File: src/rtl/if_fetch_unit.sv
`default_nettype none
// ============================================================================
// Module      : if_fetch_unit
// Description : Instruction-fetch stage in front of a combinational IMem.
//               Owns the PC, drives imem_addr, and captures each fetched
//               word with its PC into a small registered queue. The queue
//               head is offered to decode as {instr, pc, pc+4} through a
//               valid/ready handshake. A redirect flushes the queue and
//               reloads the PC.
// Ports       : clk, rst (async, active-high)
//               imem_addr  (out 32)  / imem_instr (in 32)
//               redirect_valid, redirect_pc (in)
//               id_valid, id_instr, id_pc, id_pc_plus4 (out), id_ready (in)
//               fetch_count (out 32, only when FETCH_STATS_EN is defined)
// Options     : FETCH_STATS_EN - adds a free-running push counter port.
// Revision    : 1.0 - initial release
// ============================================================================
module if_fetch_unit #(
    parameter logic [31:0] RESET_PC = 32'h0000_0000,
    parameter int          QDEPTH   = 2
) (
    input  logic        clk,
    input  logic        rst,
    output logic [31:0] imem_addr,
    input  logic [31:0] imem_instr,
    input  logic        redirect_valid,
    input  logic [31:0] redirect_pc,
    output logic        id_valid,
    input  logic        id_ready,
    output logic [31:0] id_instr,
    output logic [31:0] id_pc,
    output logic [31:0] id_pc_plus4
`ifdef FETCH_STATS_EN
    ,
    output logic [31:0] fetch_count
`else
`endif
);

    localparam int               c_ptr_w     = $clog2(QDEPTH);
    localparam int               c_cnt_w     = c_ptr_w + 1;
    localparam logic [c_ptr_w-1:0] c_ptr_one = c_ptr_w'(1);
    localparam logic [c_cnt_w-1:0] c_cnt_one = c_cnt_w'(1);
    localparam logic [c_cnt_w-1:0] c_depth   = c_cnt_w'(QDEPTH);
    localparam logic [31:0]      c_align_mask = 32'hFFFF_FFFC;

    logic [31:0]        r_pc;
    logic [c_cnt_w-1:0] r_count;
    logic [c_ptr_w-1:0] r_rd_ptr;
    logic [c_ptr_w-1:0] r_wr_ptr;
    logic [31:0]        r_q_instr [QDEPTH];
    logic [31:0]        r_q_pc    [QDEPTH];

    logic w_pop;
    logic w_push;

    assign imem_addr = r_pc;
    assign id_valid  = (r_count != '0);

    // A pop that coincides with a redirect is still a real handoff to decode;
    // only the surviving entries are dropped.
    assign w_pop  = id_valid & id_ready;
    assign w_push = ~redirect_valid & ((r_count < c_depth) | w_pop);

    // Outputs are forced to zero while empty so stale queue contents never leak.
    assign id_instr    = id_valid ? r_q_instr[r_rd_ptr]       : 32'h0;
    assign id_pc       = id_valid ? r_q_pc[r_rd_ptr]          : 32'h0;
    assign id_pc_plus4 = id_valid ? (r_q_pc[r_rd_ptr] + 32'd4) : 32'h0;

    always_ff @(posedge clk or posedge rst) begin
        if (rst) begin
            r_pc     <= RESET_PC;
            r_count  <= '0;
            r_rd_ptr <= '0;
            r_wr_ptr <= '0;
            for (int i = 0; i < QDEPTH; i++) begin
                r_q_instr[i] <= 32'h0;
                r_q_pc[i]    <= 32'h0;
            end
        end else if (redirect_valid) begin
            r_pc     <= redirect_pc & c_align_mask;
            r_count  <= '0;
            r_rd_ptr <= '0;
            r_wr_ptr <= '0;
        end else begin
            if (w_push) begin
                r_q_instr[r_wr_ptr] <= imem_instr;
                r_q_pc[r_wr_ptr]    <= r_pc;
                r_wr_ptr            <= r_wr_ptr + c_ptr_one;
                r_pc                <= r_pc + 32'd4;
            end
            if (w_pop) begin
                r_rd_ptr <= r_rd_ptr + c_ptr_one;
            end
            case ({w_push, w_pop})
                2'b10:   r_count <= r_count + c_cnt_one;
                2'b01:   r_count <= r_count - c_cnt_one;
                default: r_count <= r_count;
            endcase
        end
    end

`ifdef FETCH_STATS_EN
    logic [31:0] r_fetch_count;

    // Counts pushes only; a flush does not take anything back.
    always_ff @(posedge clk or posedge rst) begin
        if (rst) begin
            r_fetch_count <= 32'h0;
        end else if (w_push) begin
            r_fetch_count <= r_fetch_count + 32'd1;
        end
    end

    assign fetch_count = r_fetch_count;
`else
    // Statistics counter not built in this configuration.
`endif

endmodule
`default_nettype wire

File: config.mk
export PLATFORM = asap7
export DESIGN_NAME = if_fetch_unit
export DESIGN_NICKNAME = d
export VERILOG_FILES = /design/src/rtl/if_fetch_unit.sv
export SDC_FILE = /design/constraint.sdc
export NUM_CORES = 1
export LEC_CHECK = 0
export ABC_AREA = 1
export BUFFER_PORTS_ARGS = -buffer_cell BUFx2_ASAP7_75t_R
export CORE_ASPECT_RATIO = 1.5
export CORE_MARGIN = 1
export CORE_UTILIZATION = 53
export CORNER = BC
export CTS_CLUSTER_DIAMETER = 10
export CTS_CLUSTER_SIZE = 28
export DETAILED_ROUTE_END_ITERATION = 16
export GPL_TIMING_DRIVEN = 0
export PLACE_DENSITY = 0.78
export REMOVE_ABC_BUFFERS = 1
export SLEW_MARGIN = 5
export SYNTH_ARGS = -nofsm -noshare
export SYNTH_HDL_FRONTEND = slang
export SYNTH_SLANG_ARGS = --single-unit
File: constraint.sdc
# times in ps, capacitances in fF
create_clock -name clk -period 330 [get_ports clk]
set_input_delay 66 -clock clk [delete_from_list [all_inputs] [get_ports clk]]
set_output_delay 66 -clock clk [all_outputs]
set_load 5 [all_outputs]
File: asap7_excerpts/config.mk
# Excerpt of asap7/config.mk
# A value set with ?= is a default, which the design's own settings replace.
export DONT_USE_CELLS          = *x1p*_ASAP7* *xp*_ASAP7*
export DONT_USE_CELLS          += SDF* ICG*
export PLACE_DENSITY ?= 0.60
export MIN_ROUTING_LAYER       ?= M2
export MIN_CLK_ROUTING_LAYER   ?= M4
export MAX_ROUTING_LAYER       ?= M7
File: asap7_excerpts/tech.lef
# Excerpt of asap7/lef/asap7_tech_1x_201209.lef
LAYER M1
  TYPE ROUTING ;
  DIRECTION VERTICAL ;
  PITCH 0.036 ;
  WIDTH 0.018 ;
END M1
LAYER M2
  TYPE ROUTING ;
  DIRECTION HORIZONTAL ;
  WIDTH 0.018 ;
  PITCH 0.045 0.036 ;
END M2
LAYER M3
  TYPE ROUTING ;
  DIRECTION VERTICAL ;
  PITCH 0.036 ;
  WIDTH 0.018 ;
END M3
LAYER M4
  TYPE ROUTING ;
  DIRECTION HORIZONTAL ;
  PITCH 0.048 ;
  WIDTH 0.024 ;
END M4
LAYER M5
  TYPE ROUTING ;
  DIRECTION VERTICAL ;
  PITCH 0.048 ;
  WIDTH 0.024 ;
END M5
LAYER M6
  TYPE ROUTING ;
  DIRECTION HORIZONTAL ;
  PITCH 0.064 ;
  WIDTH 0.032 ;
END M6
LAYER M7
  TYPE ROUTING ;
  DIRECTION VERTICAL ;
  PITCH 0.064 ;
  WIDTH 0.032 ;
  TYPE ROUTING ;
  DIRECTION VERTICAL ;
END M7
# Excerpt of asap7/lef/asap7sc7p5t_28_R_1x_220121a.lef
SITE asap7sc7p5t
  CLASS CORE ;
  SIZE 0.054 BY 0.270 ;
END asap7sc7p5t
File: asap7_excerpts/setRC.tcl
# Excerpt of asap7/setRC.tcl
# Resistance in kohm and capacitance in fF, per um of wire. Final timing uses extracted values instead.
set_layer_rc -layer M2 -resistance 4.62311E-02 -capacitance 1.84542E-01
set_layer_rc -layer M3 -resistance 3.63251E-02 -capacitance 1.53955E-01
set_layer_rc -layer M4 -resistance 2.03083E-02 -capacitance 1.89434E-01
set_layer_rc -layer M5 -resistance 1.93005E-02 -capacitance 1.71593E-01
set_layer_rc -layer M6 -resistance 1.18619E-02 -capacitance 1.76146E-01
set_layer_rc -layer M7 -resistance 1.25311E-02 -capacitance 1.47030E-01
set_wire_rc -signal -resistance 3.23151E-02 -capacitance 1.73323E-01
set_wire_rc -clock -resistance 5.13971E-02 -capacitance 1.44549E-01
File: asap7_excerpts/cells.lib
/* Excerpt of the cell library that the flow read, with its values unchanged. It holds, for a
   selection of cell families, the type with the most instances after synthesis of run 1. It also
   covers part of the worst setup path after synthesis of run 1. Delay tables are given for some
   arcs of that path, cut to the rows and columns near its slews and loads. The other tables are
   samples, cut to their first index points. Units and nominal conditions, the same in each file,
   are given once. Everything else is left out. */
/* asap7/lib/NLDM/asap7sc7p5t_INVBUF_RVT_FF_nldm_220122.lib.gz */
library (asap7sc7p5t_INVBUF_RVT_FF_nldm_211120) {
  delay_model : table_lookup;
  capacitive_load_unit (1,ff);
  leakage_power_unit : "1pW";
  time_unit : "1ps";
  voltage_unit : "1V";
  input_threshold_pct_fall : 50;
  input_threshold_pct_rise : 50;
  nom_temperature : 0;
  nom_voltage : 0.77;
  output_threshold_pct_fall : 50;
  output_threshold_pct_rise : 50;
  slew_lower_threshold_pct_fall : 10;
  slew_lower_threshold_pct_rise : 10;
  slew_upper_threshold_pct_fall : 90;
  slew_upper_threshold_pct_rise : 90;
  operating_conditions (PVT_0P77V_0C) {
    process : 1;
    temperature : 0;
    voltage : 0.77;
  }
  lu_table_template (delay_template_7x7_x1) {
    variable_1 : input_net_transition;
    variable_2 : total_output_net_capacitance;
  }
  cell (BUFx4f_ASAP7_75t_R) {
    area : 0.11664;
    pin (Y) {
      direction : output;
      function : "A";
      timing () {
        related_pin : "A";
        timing_sense : positive_unate;
        timing_type : combinational;
        cell_rise (delay_template_7x7_x1) {
          index_1 ("20, 40");
          index_2 ("5.76, 11.52");
          values ( \
            "18.815, 22.9114", \
            "22.4149, 26.6022" \
          );
        }
      }
    }
    pin (A) {
      direction : input;
      capacitance : 1.08995;
      rise_capacitance : 1.08995;
      fall_capacitance : 1.08939;
    }
  }
  cell (INVx2_ASAP7_75t_R) {
    area : 0.05832;
    pin (Y) {
      direction : output;
      function : "!A";
      timing () {
        related_pin : "A";
        timing_sense : negative_unate;
        timing_type : combinational;
        cell_rise (delay_template_7x7_x1) {
          index_1 ("10, 20, 40, 80");
          index_2 ("2.88, 5.76");
          values ( \
            "8.52927, 12.3304", \
            "11.2629, 15.8389", \
            "14.9511, 21.1601", \
            "20.1642, 28.4331" \
          );
        }
      }
    }
    pin (A) {
      direction : input;
      capacitance : 1.32045;
      rise_capacitance : 1.31949;
      fall_capacitance : 1.32045;
    }
  }
}
/* asap7/lib/NLDM/asap7sc7p5t_OA_RVT_FF_nldm_211120.lib.gz */
library (asap7sc7p5t_OA_RVT_FF_nldm_211120) {
  lu_table_template (delay_template_7x7_x1) {
    variable_1 : input_net_transition;
    variable_2 : total_output_net_capacitance;
  }
  cell (OAI21x1_ASAP7_75t_R) {
    area : 0.11664;
    pin (Y) {
      direction : output;
      function : "(!A1 * !A2) + (!B)";
      timing () {
        related_pin : "A2";
        timing_sense : negative_unate;
        timing_type : combinational;
        cell_fall (delay_template_7x7_x1) {
          index_1 ("10, 20");
          index_2 ("0.72, 1.44");
          values ( \
            "7.03989, 8.62288", \
            "8.36556, 10.1542" \
          );
        }
      }
    }
    pin (A1) {
      direction : input;
      capacitance : 1.23921;
      rise_capacitance : 1.23921;
      fall_capacitance : 1.22492;
    }
    pin (A2) {
      direction : input;
      capacitance : 1.07892;
      rise_capacitance : 1.07761;
      fall_capacitance : 1.07892;
    }
    pin (B) {
      direction : input;
      capacitance : 1.37889;
      rise_capacitance : 1.37827;
      fall_capacitance : 1.37889;
    }
  }
}
/* asap7/lib/NLDM/asap7sc7p5t_SIMPLE_RVT_FF_nldm_211120.lib.gz */
library (asap7sc7p5t_SIMPLE_RVT_FF_nldm_250407) {
  lu_table_template (delay_template_7x7) {
    variable_1 : input_net_transition;
    variable_2 : total_output_net_capacitance;
  }
  cell (NAND2x1_ASAP7_75t_R) {
    area : 0.08748;
    cell_leakage_power : 73.0228;
    leakage_power () {
      value : 73.0228;
    }
    pin (Y) {
      direction : output;
      function : "(!A) + (!B)";
      timing () {
        related_pin : "A";
        timing_sense : negative_unate;
        timing_type : combinational;
        cell_rise (delay_template_7x7) {
          index_1 ("10, 20, 40");
          index_2 ("0.72, 1.44, 2.88, 5.76");
          values ( \
            "9.39398, 11.4082, 15.3268, 23.0008", \
            "12.2943, 14.6909, 18.764, 26.4519", \
            "16.4925, 19.5726, 24.8797, 33.49" \
          );
        }
      }
    }
    pin (A) {
      direction : input;
      capacitance : 1.07898;
      rise_capacitance : 1.07898;
      fall_capacitance : 1.04531;
    }
    pin (B) {
      direction : input;
      capacitance : 1.08055;
      rise_capacitance : 1.07894;
      fall_capacitance : 1.08055;
    }
  }
  cell (NOR2x1_ASAP7_75t_R) {
    area : 0.08748;
    cell_leakage_power : 45.8729;
    leakage_power () {
      value : 45.8729;
    }
    pin (Y) {
      direction : output;
      function : "(!A * !B)";
      timing () {
        related_pin : "A";
        timing_sense : negative_unate;
        timing_type : combinational;
        cell_fall (delay_template_7x7) {
          index_1 ("10, 20, 40");
          index_2 ("1.44, 2.88");
          values ( \
            "10.2766, 13.7406", \
            "13.0528, 16.8839", \
            "16.8677, 21.8466" \
          );
        }
      }
    }
    pin (A) {
      direction : input;
      capacitance : 1.08944;
      rise_capacitance : 1.05275;
      fall_capacitance : 1.08944;
    }
    pin (B) {
      direction : input;
      capacitance : 1.10419;
      rise_capacitance : 1.10419;
      fall_capacitance : 1.10223;
    }
  }
}
/* asap7/lib/NLDM/asap7sc7p5t_SEQ_RVT_FF_nldm_220123.lib */
library (asap7sc7p5t_SEQ_RVT_FF_nldm_220123) {
  lu_table_template (delay_template_7x7) {
    variable_1 : input_net_transition;
    variable_2 : total_output_net_capacitance;
  }
  power_lut_template (passive_power_template_7x1) {
    variable_1 : input_transition_time;
  }
  cell (DFFASRHQNx1_ASAP7_75t_R) {
    area : 0.37908;
    leakage_power () {
      value : 190.671;
    }
    pin (QN) {
      direction : output;
      function : "IQN";
      timing () {
        related_pin : "CLK";
        timing_sense : non_unate;
        timing_type : rising_edge;
        cell_fall (delay_template_7x7) {
          index_1 ("5, 10, 20");
          index_2 ("1.44, 2.88, 5.76");
          values ( \
            "40.4407, 46.7566, 56.3899", \
            "41.9779, 48.2945, 57.9249", \
            "44.7739, 51.0991, 60.73" \
          );
        }
      }
    }
    pin (CLK) {
      direction : input;
      capacitance : 0.503152;
      rise_capacitance : 0.503152;
      fall_capacitance : 0.502958;
      internal_power () {
        when : "(!D * !RESETN * !SETN * !QN)";
        rise_power (passive_power_template_7x1) {
          index_1 ("5, 10");
          values ( \
            "0.3345, 0.32966" \
          );
        }
      }
    }
    pin (D) {
      direction : input;
      capacitance : 0.623429;
      rise_capacitance : 0.623429;
      fall_capacitance : 0.620511;
    }
    pin (RESETN) {
      direction : input;
      capacitance : 0.802909;
      rise_capacitance : 0.802909;
      fall_capacitance : 0.800303;
    }
    pin (SETN) {
      direction : input;
      capacitance : 1.16446;
      rise_capacitance : 1.16211;
      fall_capacitance : 1.16446;
    }
    ff (IQN,IQNN) {
      clear : "!SETN";
      clocked_on : "CLK";
      next_state : "!D";
      preset : "!RESETN";
    }
  }
}
* After elaboration in Yosys (flattened, before gate mapping)
Index checks and enable logic that the tools add are counted.
** Storage, ports and cells
- Output and inout port bits :: 129
- Bits of input ports :: 68
- Word-level logic and storage cells :: 53
- Bits in registers :: 164
** Cells by class
- Add/subtract/negate cells :: 6
- Order comparisons :: 4
- Equal/unequal tests :: 2
- Bitwise operators :: 6
- Muxes and demuxes :: 21
- Reduce and logical (&&, ||, !) cells :: 6
** Operators by type and width (count)
- $mux 32 :: 12
- $bwmux 64 :: 2
- $add 32x3->32 const B :: 2
- $demux 32 s1 :: 1
- $reduce_bool 2->1 :: 3
- $ge 2x2->1 const B :: 2
- $mux 1 :: 4
- $not 1->2 :: 2
- $pmux 2 s2 :: 1
- $reduce_bool 3->1 :: 1
- $add 1x1->1 const B :: 2
- $add 2x1->2 const B :: 1
- $and 1x1->1 :: 2
- $eq 2x1->1 const B :: 1
- $eq 2x2->1 const B :: 1
- $lt 2x1->1 const B :: 1
- $lt 2x2->1 const B :: 1
- $mux 2 :: 1
- $reduce_and 2->1 :: 1
- $sub 2x1->2 const B :: 1
- $logic_and 1x1->1 :: 1
- $not 1->1 :: 1
- $or 1x1->1 :: 1

* Logic depth before layout (Yosys ltp)
Gate-level depths: netlist of run 1.
- Depth after elaboration :: 7
- Depth in mapped cells :: 11

* Least setup slack after synthesis of run 1
No wires, ideal clock.
- Kind :: register to output
- From :: reg r_rd_ptr
- To :: out id_pc_plus4[31]
- Stages on the path, launching flop included :: 11
- Path slack :: 52.1 ps
- Arrival :: 211.9 ps
- Cells stage by stage :: DFFASRHQNx1 > INVx2 > BUFx4f > NAND2x1 > NAND2x1 > NOR2x1 > NAND2x2 > NOR2x2 > NAND2x1 > OAI21x1 > NAND2x1
** On the way
- Word-level cells in the longest chain between the ends :: 6
** Ends and longest elaborated chain
- from (decl) :: RTL line 49 : logic [c_ptr_w-1:0] r_rd_ptr;
- from (signal assigned) :: RTL line 93 : r_rd_ptr <= r_rd_ptr + c_ptr_one;
- $not 1->2 (implied by the code) :: RTL line 68 : assign id_pc_plus4 = id_valid ? (r_q_pc[r_rd_ptr] + 32'd4) : 32'h0;
- $mux 32 (implied by the code) (3 in series) :: RTL line 68
- $add 32x3->32 :: RTL line 68
- $mux 32 :: RTL line 68
- to (decl) :: RTL line 32 : output logic [31:0] id_pc_plus4
No other way between the ends. The select of a mux whose other input is x is not followed.

* Final worst setup path of run 1
- From :: reg r_rd_ptr
- To :: out id_pc_plus4[23]
Same word-level chain as after synthesis.

* Use of the excerpt's cells after synthesis of run 1
** Instances and area
- NAND2x1 :: count 271, total area 23.707 um2
- NOR2x1 :: count 189, total area 16.534 um2
- DFFASRHQNx1 :: count 158, total area 59.895 um2
- OAI21x1 :: count 68, total area 7.932 um2
- INVx2 :: count 2, total area 0.117 um2
- BUFx4f :: count 1, total area 0.117 um2
- types not in the excerpt (27) :: count 576, total area 53.654 um2
- total :: count 1265, total area 161.955 um2

* Slew, load and delay along the worst setup path after synthesis of run 1
No wires, ideal clock.
** Launch
- Kind :: register to output
- Launch clock arrival :: 0.0 ps
** Arcs
- DFFASRHQNx1 :: arc CLK->QN, edge in and out rise->fall, input slew 0.0 ps, load capacitance 3.92 fF, arc delay 48.7 ps
- INVx2 :: arc A->Y, edge in and out fall->rise, input slew 31.8 ps, load capacitance 5.21 fF, arc delay 17.9 ps
- BUFx4f :: arc A->Y, edge in and out rise->rise, input slew 22.5 ps, load capacitance 10.79 fF, arc delay 22.9 ps
- NAND2x1 :: arc B->Y, edge in and out rise->fall, input slew 19.4 ps, load capacitance 1.08 fF, arc delay 8.7 ps
- NAND2x1 :: arc B->Y, edge in and out fall->rise, input slew 11.1 ps, load capacitance 4.20 fF, arc delay 17.8 ps
- NOR2x1 :: arc A->Y, edge in and out rise->fall, input slew 30.3 ps, load capacitance 2.04 fF, arc delay 16.8 ps
- NAND2x2 :: arc A->Y, edge in and out fall->rise, input slew 19.3 ps, load capacitance 6.73 fF, arc delay 19.8 ps
- NOR2x2 :: arc A->Y, edge in and out rise->fall, input slew 26.9 ps, load capacitance 3.46 fF, arc delay 15.2 ps
- NAND2x1 :: arc A->Y, edge in and out fall->rise, input slew 17.2 ps, load capacitance 1.08 fF, arc delay 12.6 ps
- OAI21x1 :: arc A2->Y, edge in and out rise->fall, input slew 13.9 ps, load capacitance 1.05 fF, arc delay 8.3 ps
- NAND2x1 :: arc A->Y, edge in and out fall->rise, input slew 16.4 ps, load capacitance 5.00 fF, arc delay 23.2 ps
** End of the path
- Arrival :: 211.9 ps
- Data required time :: 264.0 ps
- Path slack :: 52.1 ps

==> results of run 1 <==
==> worst max path at each step <==
| stage | cells past startpoint | end | slack (ps) |
|---|---|---|---|
| after floorplan | 9 | id_pc_plus4[20] | -526 |
| after global placement | 10 | id_pc_plus4[21] | -695 |
| after detailed placement | 6 | r_q_pc[50]$_DFFE_PP0P_ | -176 |
| after CTS | 14 | id_pc_plus4[28] | -61 |
| after global routing | 15 | id_pc_plus4[31] | -73 |
| final | 15 | id_pc_plus4[23] | -60 |
==> cell type report <==
cell class                 instances  area, µm²
tie                              164      7.173
timing repair inverter             2     0.2333
clock buffer                      21      4.024
fill                            1625      95.34
timing repair buffer             293      28.71
sequential                       158      59.89
tap                              156      4.549
inverter                         109      5.059
multi-input combinational        919      93.12
clock inverter                    11     0.9914
==> metrics by stage <==
stage               total power [µW]  TNS, ps
floorplan                       1920   -63992
global placement                2159  -112496
detailed placement              2106   -11892
CTS                             2859    -1395
global route                    3015    -2144
finish                          2926    -1570
==> metal layers <==
layer / vias to the layer above / track usage (%) / share of wire (%)
M2: 6681 / 23.51 / 31
M5: 0 / 4.211 / 4.3
M7: - / 0 / 0
M3: 761 / 26.42 / 54
M4: 119 / 4.109 / 11
M6: 0 / 0 / 0
M1: 4704 / - / -
==> repair_timing <==
| item | CTS | global route |
|---|---|---|
| endpoints found under the setup margin | 142 | 112 |
| pin swaps | 66 | 23 |
| cloned | 8 | 0 |
| setup buffers | 52 | 31 |
| gates resized for setup | 82 | 47 |
==> cell families (layout without fill, tap and decap cells) <==
| group | Yosys count | count (layout) | synth area share (%) |
|---|---|---|---|
| AOI/OAI and AO/OA | 322 | 322 | 20.63 |
| xor gates and xnor gates | 7 | 7 | 0.6932 |
| buffers and inverters | 187 | 436 | 7.364 |
| DFF | 158 | 158 | 36.98 |
| other | 2 | 164 | 0.05402 |
| and+or+nand+nor | 589 | 590 | 34.27 |
==> sequential cells by signal (all words and copies together) (netlist names) <==
name / count
imem_addr: 30
r_count: 2
r_q_instr: 64
r_q_pc: 60
r_rd_ptr: 1
r_wr_ptr: 1
==> worst reg2reg max path, stage by stage, from the launching register on <==
cell and delay (ps):
DFFASRHQNx1_ASAP7_75t_R 52, BUFx3_ASAP7_75t_R 23, NOR2x2_ASAP7_75t_R 17, NOR2x2_ASAP7_75t_R 26, BUFx12f_ASAP7_75t_R 27, NAND2x2_ASAP7_75t_R 51
BUFx16f_ASAP7_75t_R 34, BUFx16f_ASAP7_75t_R 31, OA21x2_ASAP7_75t_R 42
==> synthesized netlist by cell type (11+ instances only) <==
cell                     number  share of area, %
OR4x1_ASAP7_75t_R            11              0.69
NAND2x2_ASAP7_75t_R          17               1.5
NAND3x1_ASAP7_75t_R          18               1.8
AND3x1_ASAP7_75t_R           45               2.4
INVx1_ASAP7_75t_R           107               2.9
NAND2x1_ASAP7_75t_R         271                15
OAI21x1_ASAP7_75t_R          68               4.9
AND2x2_ASAP7_75t_R           12              0.65
NOR2x2_ASAP7_75t_R           14               1.3
DFFASRHQNx1_ASAP7_75t_R     158                37
OA21x2_ASAP7_75t_R           41               2.6
AOI22x1_ASAP7_75t_R          15               1.4
AO21x1_ASAP7_75t_R          144               7.8
AOI21x1_ASAP7_75t_R          40               2.9
BUFx2_ASAP7_75t_R            65               2.9
NOR2x1_ASAP7_75t_R          189                10
==> power breakdown <==
| group | internal (µW) | total, µW | switching [µW] |
|---|---|---|---|
| clock network | 359 | 658 | 300 |
| registers | 796 | 921 | 125 |
| logic | 554 | 1350 | 793 |
| total | 1710 | 2930 | 1220 |
==> results summary, run 1 <==
On the worst path, the slowest cell contributes a delay of 43 ps. For this design, the slowest cell found on the critical path is DFFASRHQNx1_ASAP7_75t_R. The finished layout holds 1833 standard cells, fillers aside. Max-cap violations in this run came to 0. TritonCTS built the clock tree. The achievable clock frequency is 2562 MHz.

The number of DRC violations after detailed-routing iteration 0 came out at 189. The worst-path maximum fanout is 7. The async set or reset register ratio after synthesis is 100.0%.

The arrival time of the worst setup path came out at 324 ps. The maximum vdd drop is 0.005291 V. OpenSTA, run right after detailed placement, puts the worst setup slack at -176.4 ps. The pin count of the biggest net entering global routing came out at 73. The number of I/O port buffers is 188. By instance count, the cell type seen most on the critical path is NAND2x1_ASAP7_75t_R. The final route contains 12270 vias. The pre-antenna-repair detailed-routing pass consisted of 5 iterations. The final reports fail on setup timing. The post-layout worst setup margin came out at -60.36 ps. The total power divided by cell area is 14360 mW/mm².

In this run the remaining antenna-violating nets after routing total 0. After detailed routing, the number of remaining DRC violations is 0. The sequential element share of the synthesized area came out at 36.98%. The data required time at the worst endpoint came out at 264 ps.

A synthesized cell averages 0.1280 µm². The final critical-path share of the clock period came out at 118.3%. The start point of the critical path is r_rd_ptr$_DFFE_PP0P_. In this run the critical register-to-register path is launched from r_count[1]$_DFFE_PP0P_. The clock net sink count is 158. The maximum root-to-sink buffer count is 2. The worst register-to-register path ends at r_q_instr[6]$_DFFE_PP0P_.

In the final layout, the share of cells above drive strength 1 is 28.50%. The worst slew slack as a fraction of its limit is 25.26%. The cell sitting at the root of the clock tree is a BUFx4_ASAP7_75t_R. The number of hold-slack violations in the final timing report came to 0. The number of buffers created by CTS is 17. The final standard cell utilization of the core is 68.12%. The leakage power of the design is 0.1105 µW. After layout, the minimum clock period comes to 390.4 ps. The floorplan die width is 16.27 µm.

The wire length of the first global-routing pass came out at 5875 µm. The post-synthesis cell area is 162.0 µm². The detailed router put a total of 1161 µm of wire on M2. The via count of the first global-routing pass came to 11490. The instance area after placement is 185.7 µm². The worst hold margin came out at 11.04 ps. The relative area change from synthesis to final layout is 25.81%. The post-route clock skew is 4.085 ps. At the end of routability-driven placement, the weighted congestion stood at 0.6081.

The total number of placement rows is 78. The number of H-tree levels came out at 4. The M3 wire length came out at 2054 µm. The number of pins exceeding their max-slew limit in the final report was 0. The most common cell after layout, fill and taps aside is NAND2x1_ASAP7_75t_R. The kind of capture point of the worst setup path is a primary output. The clock transition at the registers of the reported paths is 13 ps. The post-cts hold buffer count came out at 0. The area enclosed by the die boundary is 380.9 µm². The effective utilization at floorplan is 54.15%. Setup repair after global routing could not meet its margin everywhere. The layout net count is 1732.

Across every metal layer, demand over resource in global routing totals 11.99%. The routed wire length came out at 3794 µm. The average wire length per cell after detail routing is 2.070 µm. In this run the vertical extent of the chip is 23.41 µm. In the layout the commonest cells are 236 x NAND2x1_ASAP7_75t_R, 175 x NOR2x1_ASAP7_75t_R, 158 x DFFASRHQNx1_ASAP7_75t_R, 158 x TIEHIx1_ASAP7_75t_R, 146 x BUFx2_ASAP7_75t_R.

The signal on the critical path passes through BUFx3 > BUFx12f > BUFx12f > BUFx12f > BUFx12f > BUFx4f > NAND2x1 > NAND2x1 > NAND2x1 > NOR2x1 > NAND2x1 > BUFx3 > OAI21x1 > NAND2x1 > BUFx3. In this run, synthesis produced a sequential element count of 158. At the pin with the least slew margin, the transition time is 239.2 ps.

Wire segments on M4 add up to 415 µm in the final route. The most used flip-flop cell after synthesis is DFFASRHQNx1_ASAP7_75t_R. The HPWL after detailed placement is 2778 µm. The later pin in the worst-skew pair is clocked with a latency of 64 ps. In this run, distinct cell masters in the synthesized netlist total 33. The finished cells cover 203.8 µm². The flow ran to the end, but the final reports show violations. The cell count of the worst reg-to-reg path is 8. Pin placement for this block handled 197 I/O pins. The number of standard cells after synthesis came out at 1265. The combined buffer and inverter count along the critical path came out at 8. The startpoint kind of the worst setup timing path is a flop.

The region available for standard cell placement spans 299.1 µm². The number of cells after detailed placement is 1712. The startpoint-to-endpoint class of the critical path is flop to primary output.

For flop-to-flop paths, the worst setup slack is 12 ps. Among cell families on the critical path, the largest total delay comes from buffers and inverters. The path type of the worst min-delay path is input port to async pin.

In the routed layout, each cell is associated on average with a via count of 6.691. Setup violations remaining at the end of the flow were counted as 41. The global-route congestion overflow total came out at 0. The number of warnings printed during yosys synthesis is 1. The antenna cell count is 0.
No activity file was read; power rests on OpenSTA's default activity.
==> inputs of run 2 (changes only) <==
- ABC_AREA: 1 -> unset
- CORE_UTILIZATION: 53 -> 52
==> results summary, run 2 <==
The run finished, with violations left. The final reports fail on setup timing. The routed wire length came out at 3106 µm (-18%). The worst setup path is captured at a primary output.

The relative area change from synthesis to final layout came out at 27.57%. The first-pass detailed-route iteration total came out at 4 (-1). The total number of placement rows came out at 72 (-7.7%). The area enclosed by the die boundary is 329.6 µm² (-13%).

The pin count of the biggest net entering global routing came out at 66 (-9.6%). The wire length of the first global-routing pass came out at 4793 µm (-18%). The via density per instance is 6.721 (+0.45%). The final non-filler cell total is 1497 (-18%). The maximum root-to-sink buffer count came out at 2 (unchanged). The share of cells above drive strength 1 was 43.90% (+15 points). The antenna cell count is 0 (unchanged). The sequential cell area was 59.89 µm² (unchanged). The largest register by flop count is r_q_instr.

The post-synthesis register bit count is 158 (unchanged). The clock period minus final worst setup slack came to 392.0 ps (+1.646 ps). By instance count, the leading cell after synthesis is NAND2x1_ASAP7_75t_R. The remaining antenna violation count came to 0 (unchanged).

The HPWL after detailed placement came out at 2043 µm (-26%). The total power divided by cell area came out at 16800 mW/mm² (+17%). The setup TNS is -1313 ps (+257.4 ps).

The clock net sink count was 158 (unchanged). The core outline area came out at 255.1 µm² (-15%). The clock root buffer master is BUFx4_ASAP7_75t_R. The number of warnings printed during yosys synthesis came out at 1 (unchanged).

The average wire length per cell after detail routing came out at 2.075 µm (+0.24%). The number of buffers created by CTS came out at 17 (unchanged). The arrival time of the worst setup path is 326 ps (+2 ps). After synthesis, the cell types taking the most area are DFFASRHQNx1_ASAP7_75t_R 44%, NAND2x1_ASAP7_75t_R 11%, OA21x2_ASAP7_75t_R 10%. The maximum vdd drop came out at 0.004150 V (-22%).

The number of hold-slack violations in the final timing report came to 0 (unchanged). The count of max-cap constraint violations was 0 (unchanged). Leaving out fill and tap cells, the most frequent cells in the layout are 168 x NAND2x1_ASAP7_75t_R, 160 x BUFx2_ASAP7_75t_R, 158 x DFFASRHQNx1_ASAP7_75t_R, 158 x TIEHIx1_ASAP7_75t_R, 135 x OA21x2_ASAP7_75t_R.

The M3 wire length came to 1697 µm (-17%). The DRC violation count after routing is 0 (unchanged). The worst setup path is launched from a flop. The synthesized area per cell came to 0.1369 µm² (+6.9%).

The global-route congestion overflow total came out at 0 (unchanged). The final standard cell utilization of the core is 67.57% (-0.55 points). Leaving out fill and tap cells, the most frequent cell in the layout is NAND2x1_ASAP7_75t_R. The length of routed wiring on M2 came to 1034 µm (-11%). The async set or reset register ratio after synthesis was 100.0% (unchanged). The floorplan die width is 15.16 µm (-6.8%). The total power was 2896 µW (-1.0%). The achievable clock frequency came out at 2551 MHz (-0.42%). TritonCTS built the clock tree. The sequential element share of the synthesized area is 44.33% (+7.3 points). The transition time at the pin with the least slew margin is 189.4 ps (-49.79 ps). The total of fill cells in the finished design came to 1351 (-17%).

The M4 wire length is 269 µm (-35%). The area of combinational cells with multiple inputs is 68.80 µm² (-26%). The via count of the first global-routing pass came out at 9424 (-18%). The die outline height came out at 21.74 µm (-7.1%). The number of flip-flops under the largest register name came out at 64 (unchanged).

The number of I/O port buffers is 188 (unchanged). The number of cells after detailed placement came to 1418 (-17%). The dominant cell type by area after synthesis is DFFASRHQNx1_ASAP7_75t_R. The worst slew slack as a fraction of its limit came out at 40.82% (+16 points).

The count of distinct cell types in the synthesized netlist is 32 (-3.0%). The number of H-tree levels was 4 (unchanged). The data required time at the worst endpoint came to 264 ps (about the same). Setup repair after global routing could not meet its margin everywhere. The area share of the largest cell type after synthesis came out at 44.33% (+7.3 points). The clock transition at the registers of the reported paths came out at 14 ps (about the same). The total via count in the routed design came out at 10060 (-18%). The critical path is of the flop to primary output type. The number of pins exceeding their max-slew limit in the final report is 0 (unchanged). The tightest min-delay check is of the input port to flop type. The latest clock arrival within the worst-skew pair is 63 ps (about the same). The layout net count is 1409 (-19%). The number of standard cells after synthesis was 987 (-22%).

After synthesis, the most frequently instantiated cells are 168 x NAND2x1_ASAP7_75t_R, 158 x DFFASRHQNx1_ASAP7_75t_R, 135 x OA21x2_ASAP7_75t_R, 73 x INVx1_ASAP7_75t_R, 72 x BUFx2_ASAP7_75t_R. The routability-driven placement congestion ratio is 0.5378 (-12%). The leakage power of the design is 0.09822 µW (-11%). The global routing usage summed across all routing layers is 11.29% (-0.70 points).

The post-synthesis cell area came to 135.1 µm² (-17%). The effective utilization at floorplan came out at 52.97% (-1.2 points). The final-report setup violation count came out at 31 (-24%). In the synthesized netlist the dominant register cell turns out to be DFFASRHQNx1_ASAP7_75t_R. The worst-path maximum fanout came out at 6 (-1).

The pre-CTS setup slack is -150.5 ps (+25.95 ps). The post-layout worst setup margin is -62.00 ps (-1.646 ps). The post-route clock skew is 4.069 ps (-0.01619 ps). The final critical-path share of the clock period was 118.8% (+0.50 points). The number of DRC violations after detailed-routing iteration 0 came out at 198 (+4.8%).

The number of I/O pins is 197 (unchanged).
==> run 2: path summary, 6_finish.rpt <==
check | end | start | slack [ps] | depth (start not counted)
worst min register to register | r_q_pc[63]$_DFFE_PP0P_ | r_q_pc[63]$_DFFE_PP0P_ | 47 | 2
max in group asynchronous | r_q_pc[22]$_DFFE_PP0P_ | rst | 205 | 3
worst min-delay path | imem_addr[9]$_DFFE_PP0P_ | redirect_pc[9] | 13 | 2
worst max register to register | r_q_instr[54]$_DFFE_PP0P_ | r_count[1]$_DFFE_PP0P_ | 6 | 6
min in group asynchronous | r_q_instr[20]$_DFFE_PP0P_ | rst | 23 | 2
worst max-delay path | id_pc_plus4[28] | r_rd_ptr$_DFFE_PP0P_ | -62 | 11
==> run 2: what timing repair did <==
action / CTS / global route
hold buffers: 0 / 0
setup buffers: 26 / 13
endpoints found under the setup margin: 93 / 76
pin swaps: 23 / 28
gates resized for setup: 86 / 40
gates cloned: 7 / 4
hold endpoints to repair: 0 / 0
==> run 2: logic make-up after synthesis <==
family,share of synthesized area [%]
buffers and inverters,6.529
DFF,44.33
and+or+nand+nor,25.38
xor gates and xnor gates,4.079
AOI/OAI and AO/OA,19.62
other,0.06475
==> run 2: area by class of cell <==
type,count,area share [%]
clock buffer,24,2.774
inverter,75,2.072
multi-input combinational,679,39.92
tie,164,4.162
timing repair buffer,242,13.27
tap,144,2.436
sequential,158,34.75
timing repair inverter,4,0.2876
clock inverter,7,0.3299
==> run 2: power by group <==
part / internal (µW) / total, µW / switching (µW)
Sequential: 847 / 981 / 135
Clock: 416 / 698 / 282
Combinational: 604 / 1220 / 612
Total: 1870 / 2900 / 1030
==> run 2: worst max-delay path, cell delays in order, from the launching register on <==
cell,delay (ps)
DFFASRHQNx1_ASAP7_75t_R,46
BUFx6f_ASAP7_75t_R,19
BUFx16f_ASAP7_75t_R,16
OR4x1_ASAP7_75t_R,22
OA31x2_ASAP7_75t_R,22
OR4x1_ASAP7_75t_R,27
BUFx3_ASAP7_75t_R,17
NOR3x2_ASAP7_75t_R,13
BUFx6f_ASAP7_75t_R,17
AND5x2_ASAP7_75t_R,27
AO21x1_ASAP7_75t_R,13
BUFx3_ASAP7_75t_R,17
==> run 2: routing by layer <==
layer	track usage, %	part of all wire (%)	vias up
M1	-	-	3790
M2	23.47	33	5595
M3	24.91	55	561
M4	2.857	8.7	114
M5	3.686	3.3	2
M6	0	0	0
M7	0	0	-
==> run 2: stage by stage <==
stage / hold WS, ps / cell area (µm²)
after CTS: 10.75 / 169.2
after global routing: 8.951 / 172.4
after detailed placement: 47.06 / 158.0
final: 13.34 / 172.4
after global placement: 47.08 / 154.6
after floorplan: 45.77 / 136.7
==> inputs of run 3 (changes only) <==
- CORE_MARGIN: 1 -> unset
- SETUP_SLACK_MARGIN: unset -> 10.0
==> results summary, run 3 (synthesis results as in run 2) <==
The pin count of the biggest net entering global routing came out at 66 (unchanged). The effective utilization at floorplan is 52.97% (unchanged). The via count of the first global-routing pass came out at 9424 (unchanged).

The maximum vdd drop was 0.004163 V (+0.31%). The total power divided by cell area came out at 16810 mW/mm² (about the same). The core outline area is 255.1 µm² (unchanged). The share of cells above drive strength 1 is 44.30% (+0.39 points). The slack of the worst reg-to-reg path came out at 2 ps (-4 ps). The floorplan die width was 15.16 µm (unchanged). The flow ran to the end, but the final reports show violations. The switching power share of the total is 35.43% (-0.086 points). The total power is 2932 µW (+1.2%).

The sequential cell area was 59.89 µm² (unchanged). The average wire length per cell after detail routing is 2.118 µm (+2.1%). The register with the most flip-flops in the final layout is r_q_instr. The data required time at the worst endpoint is 264 ps (about the same). The critical path's most frequent cell is BUFx3_ASAP7_75t_R.

The number of buffers created by CTS is 17 (unchanged). The worst slew slack as a fraction of its limit is 41.92% (+1.1 points). The cell-internal power is 1893 µW (+1.4%). The proportion of power drawn by the clock network came out at 23.9% (-0.2 points).

The number of pins exceeding their max-slew limit in the final report is 0 (unchanged). The transition time at the pin with the least slew margin came out at 185.9 ps (-3.521 ps). The clock net sink count is 158 (unchanged).

The number of hold-slack violations in the final timing report came out at 0 (unchanged). The worst hold margin came out at 13.18 ps (-0.1621 ps). The final-report setup violation count is 26 (-16%). The worst stage delay on the critical path is 46 ps (about the same). The clock transition at the registers of the reported paths came out at 13 ps (about the same). The combinational cell fraction of total power is 42.7% (+0.7 points). Setup repair after global routing could not meet its margin everywhere.

The critical path is of the flop to primary output type. The slowest stage of the critical path is the DFFASRHQNx1_ASAP7_75t_R cell. The combined buffer and inverter count along the critical path is 5 (unchanged).

The number of I/O pins is 197 (unchanged). The arrival time of the worst setup path came out at 327 ps (about the same). The total of fill cells in the finished design is 1330 (-1.6%). Broken down by cell family, the worst path's largest delay share belongs to simple AND/OR/NAND/NOR gates. The global-route congestion overflow total is 0 (unchanged). The via density per instance is 6.751 (+0.44%). The post-route clock skew came to 3.976 ps (-0.09262 ps). The total net switching power came out at 1039 µW (+1.0%). The die outline height came out at 21.74 µm (unchanged). The number of flip-flops under the largest register name came out at 64 (unchanged). The post-cts hold buffer count is 0 (unchanged). The total via count in the routed design came to 10150 (+0.84%). The total number of placement rows is 72 (unchanged). The remaining antenna violation count is 0 (unchanged). The clock period minus final worst setup slack came out at 392.7 ps (+0.6651 ps). CTS placed an instance of BUFx4_ASAP7_75t_R at the clock tree root. The final standard cell utilization of the core came out at 68.38% (+0.81 points). The layout net count came out at 1415 (+0.43%). The routed wire length was 3183 µm (+2.5%).

The worst setup path is captured at a primary output. The worst-path maximum fanout came out at 8 (+2). The library cell used most frequently in the layout, excluding fill and tap cells, is NAND2x1_ASAP7_75t_R. The area enclosed by the die boundary is 329.6 µm² (unchanged). The leakage power of the design came out at 0.1008 µW (+2.6%). The library cells used most frequently in the layout, excluding fill and tap cells, are 168 x NAND2x1_ASAP7_75t_R, 158 x DFFASRHQNx1_ASAP7_75t_R, 158 x TIEHIx1_ASAP7_75t_R.

The achievable clock frequency is 2547 MHz (-0.17%). From synthesis to final layout, the design area changed by 29.09%. The maximum root-to-sink buffer count came to 2 (unchanged). The area of combinational cells with multiple inputs is 68.93 µm² (+0.19%). The checks that failed: setup timing. The count of max-cap constraint violations came out at 0 (unchanged). The number of H-tree levels came out at 4 (unchanged). The post-layout worst setup margin came out at -62.67 ps (-0.6651 ps). The worst setup path is launched from a flop. The first-pass detailed-route iteration total came out at 4 (unchanged).

In this run the worst hold path is classified as input port to flop. The wire length of the first global-routing pass was 4794 µm (about the same). Traced cell by cell, the critical path runs through BUFx3 > BUFx12f > OR3x1 > OA21x2 > OR4x1 > BUFx3 > NOR3x2 > BUFx6f > AND5x2 > AO21x1 > BUFx3. The final critical-path share of the clock period came out at 119.0% (+0.20 points). The number of I/O port buffers came out at 188 (unchanged). The latest clock arrival within the worst-skew pair came out at 64 ps (about the same).

The proportion of power drawn by flip-flops and latches is 33.5% (-0.4 points). The routability-driven placement congestion ratio came out at 0.5378 (unchanged). The pre-CTS setup slack came out at -150.5 ps (unchanged).

The number of DRC violations after detailed-routing iteration 0 is 182 (-8.1%). TritonCTS built the clock tree. The antenna cell count came out at 0 (unchanged). The global routing usage summed across all routing layers came out at 11.29% (about the same). The setup TNS came to -1317 ps (-3.820 ps). The HPWL after detailed placement is 2043 µm (unchanged). The DRC violation count after routing was 0 (unchanged).
-- run 3: worst reg2reg max path, stage delays in order (launching register included) --
cell	delay, ps
DFFASRHQNx1_ASAP7_75t_R	45
BUFx3_ASAP7_75t_R	20
NOR2x1_ASAP7_75t_R	44
OR3x4_ASAP7_75t_R	70
BUFx16f_ASAP7_75t_R	29
NAND2x1_ASAP7_75t_R	84
OA21x2_ASAP7_75t_R	19
-- run 3: through the flow --
stage	instances	area, µm²
after floorplan	1074	136.7
after global placement	1406	154.6
after detailed placement	1418	158.0
after CTS	1482	169.3
after global routing	1503	174.4
final	1503	174.4
-- run 3: repair_timing --
action                                  CTS  global route
endpoints found under the setup margin   93           101
cloned                                    7             6
gates resized for setup                  88            94
pin swaps                                23            28
setup buffers                            26            17
-- run 3: per-layer routing --
layer  GRT usage, %  vias to the layer above  wire length [µm]
M5            3.686                        2               103
M3            24.91                      586              1750
M1                -                     3804                 -
M4            2.857                      116               291
M7                0                        -                 0
M6                0                        0                 0
M2            23.49                     5639              1038
-- run 3: path summary, 6_finish.rpt --
check | startpoint | endpoint | cells after the start
worst max-delay path | r_rd_ptr$_DFFE_PP0P_ | id_pc_plus4[28] | 11
worst min-delay path | redirect_pc[9] | imem_addr[9]$_DFFE_PP0P_ | 2
worst max register to register | r_count[1]$_DFFE_PP0P_ | r_q_instr[54]$_DFFE_PP0P_ | 6
worst min register to register | r_q_pc[63]$_DFFE_PP0P_ | r_q_pc[63]$_DFFE_PP0P_ | 2
max in group asynchronous | rst | r_q_pc[35]$_DFFE_PP0P_ | 3
min in group asynchronous | rst | r_q_instr[20]$_DFFE_PP0P_ | 2
-- run 3: area by class of cell --
type                       count  area share (%)
clock inverter                 7          0.3260
multi-input combinational    680           39.52
tap                          144           2.407
sequential                   158           34.34
timing repair buffer         247           14.20
inverter                      75           2.065
clock buffer                  24           2.742
timing repair inverter         4          0.2842
tie                          164           4.113
-- run 3: power by group through the flow --
| stage | clock [µW] | combinational, µW | sequential [µW] |
|---|---|---|---|
| after floorplan | 0 | 907 | 1000 |
| after global placement | 0 | 1120 | 1020 |
| after detailed placement | 0 | 1100 | 997 |
| after CTS | 705 | 1180 | 981 |
| after global routing | 728 | 1290 | 991 |
| final | 700 | 1250 | 981 |
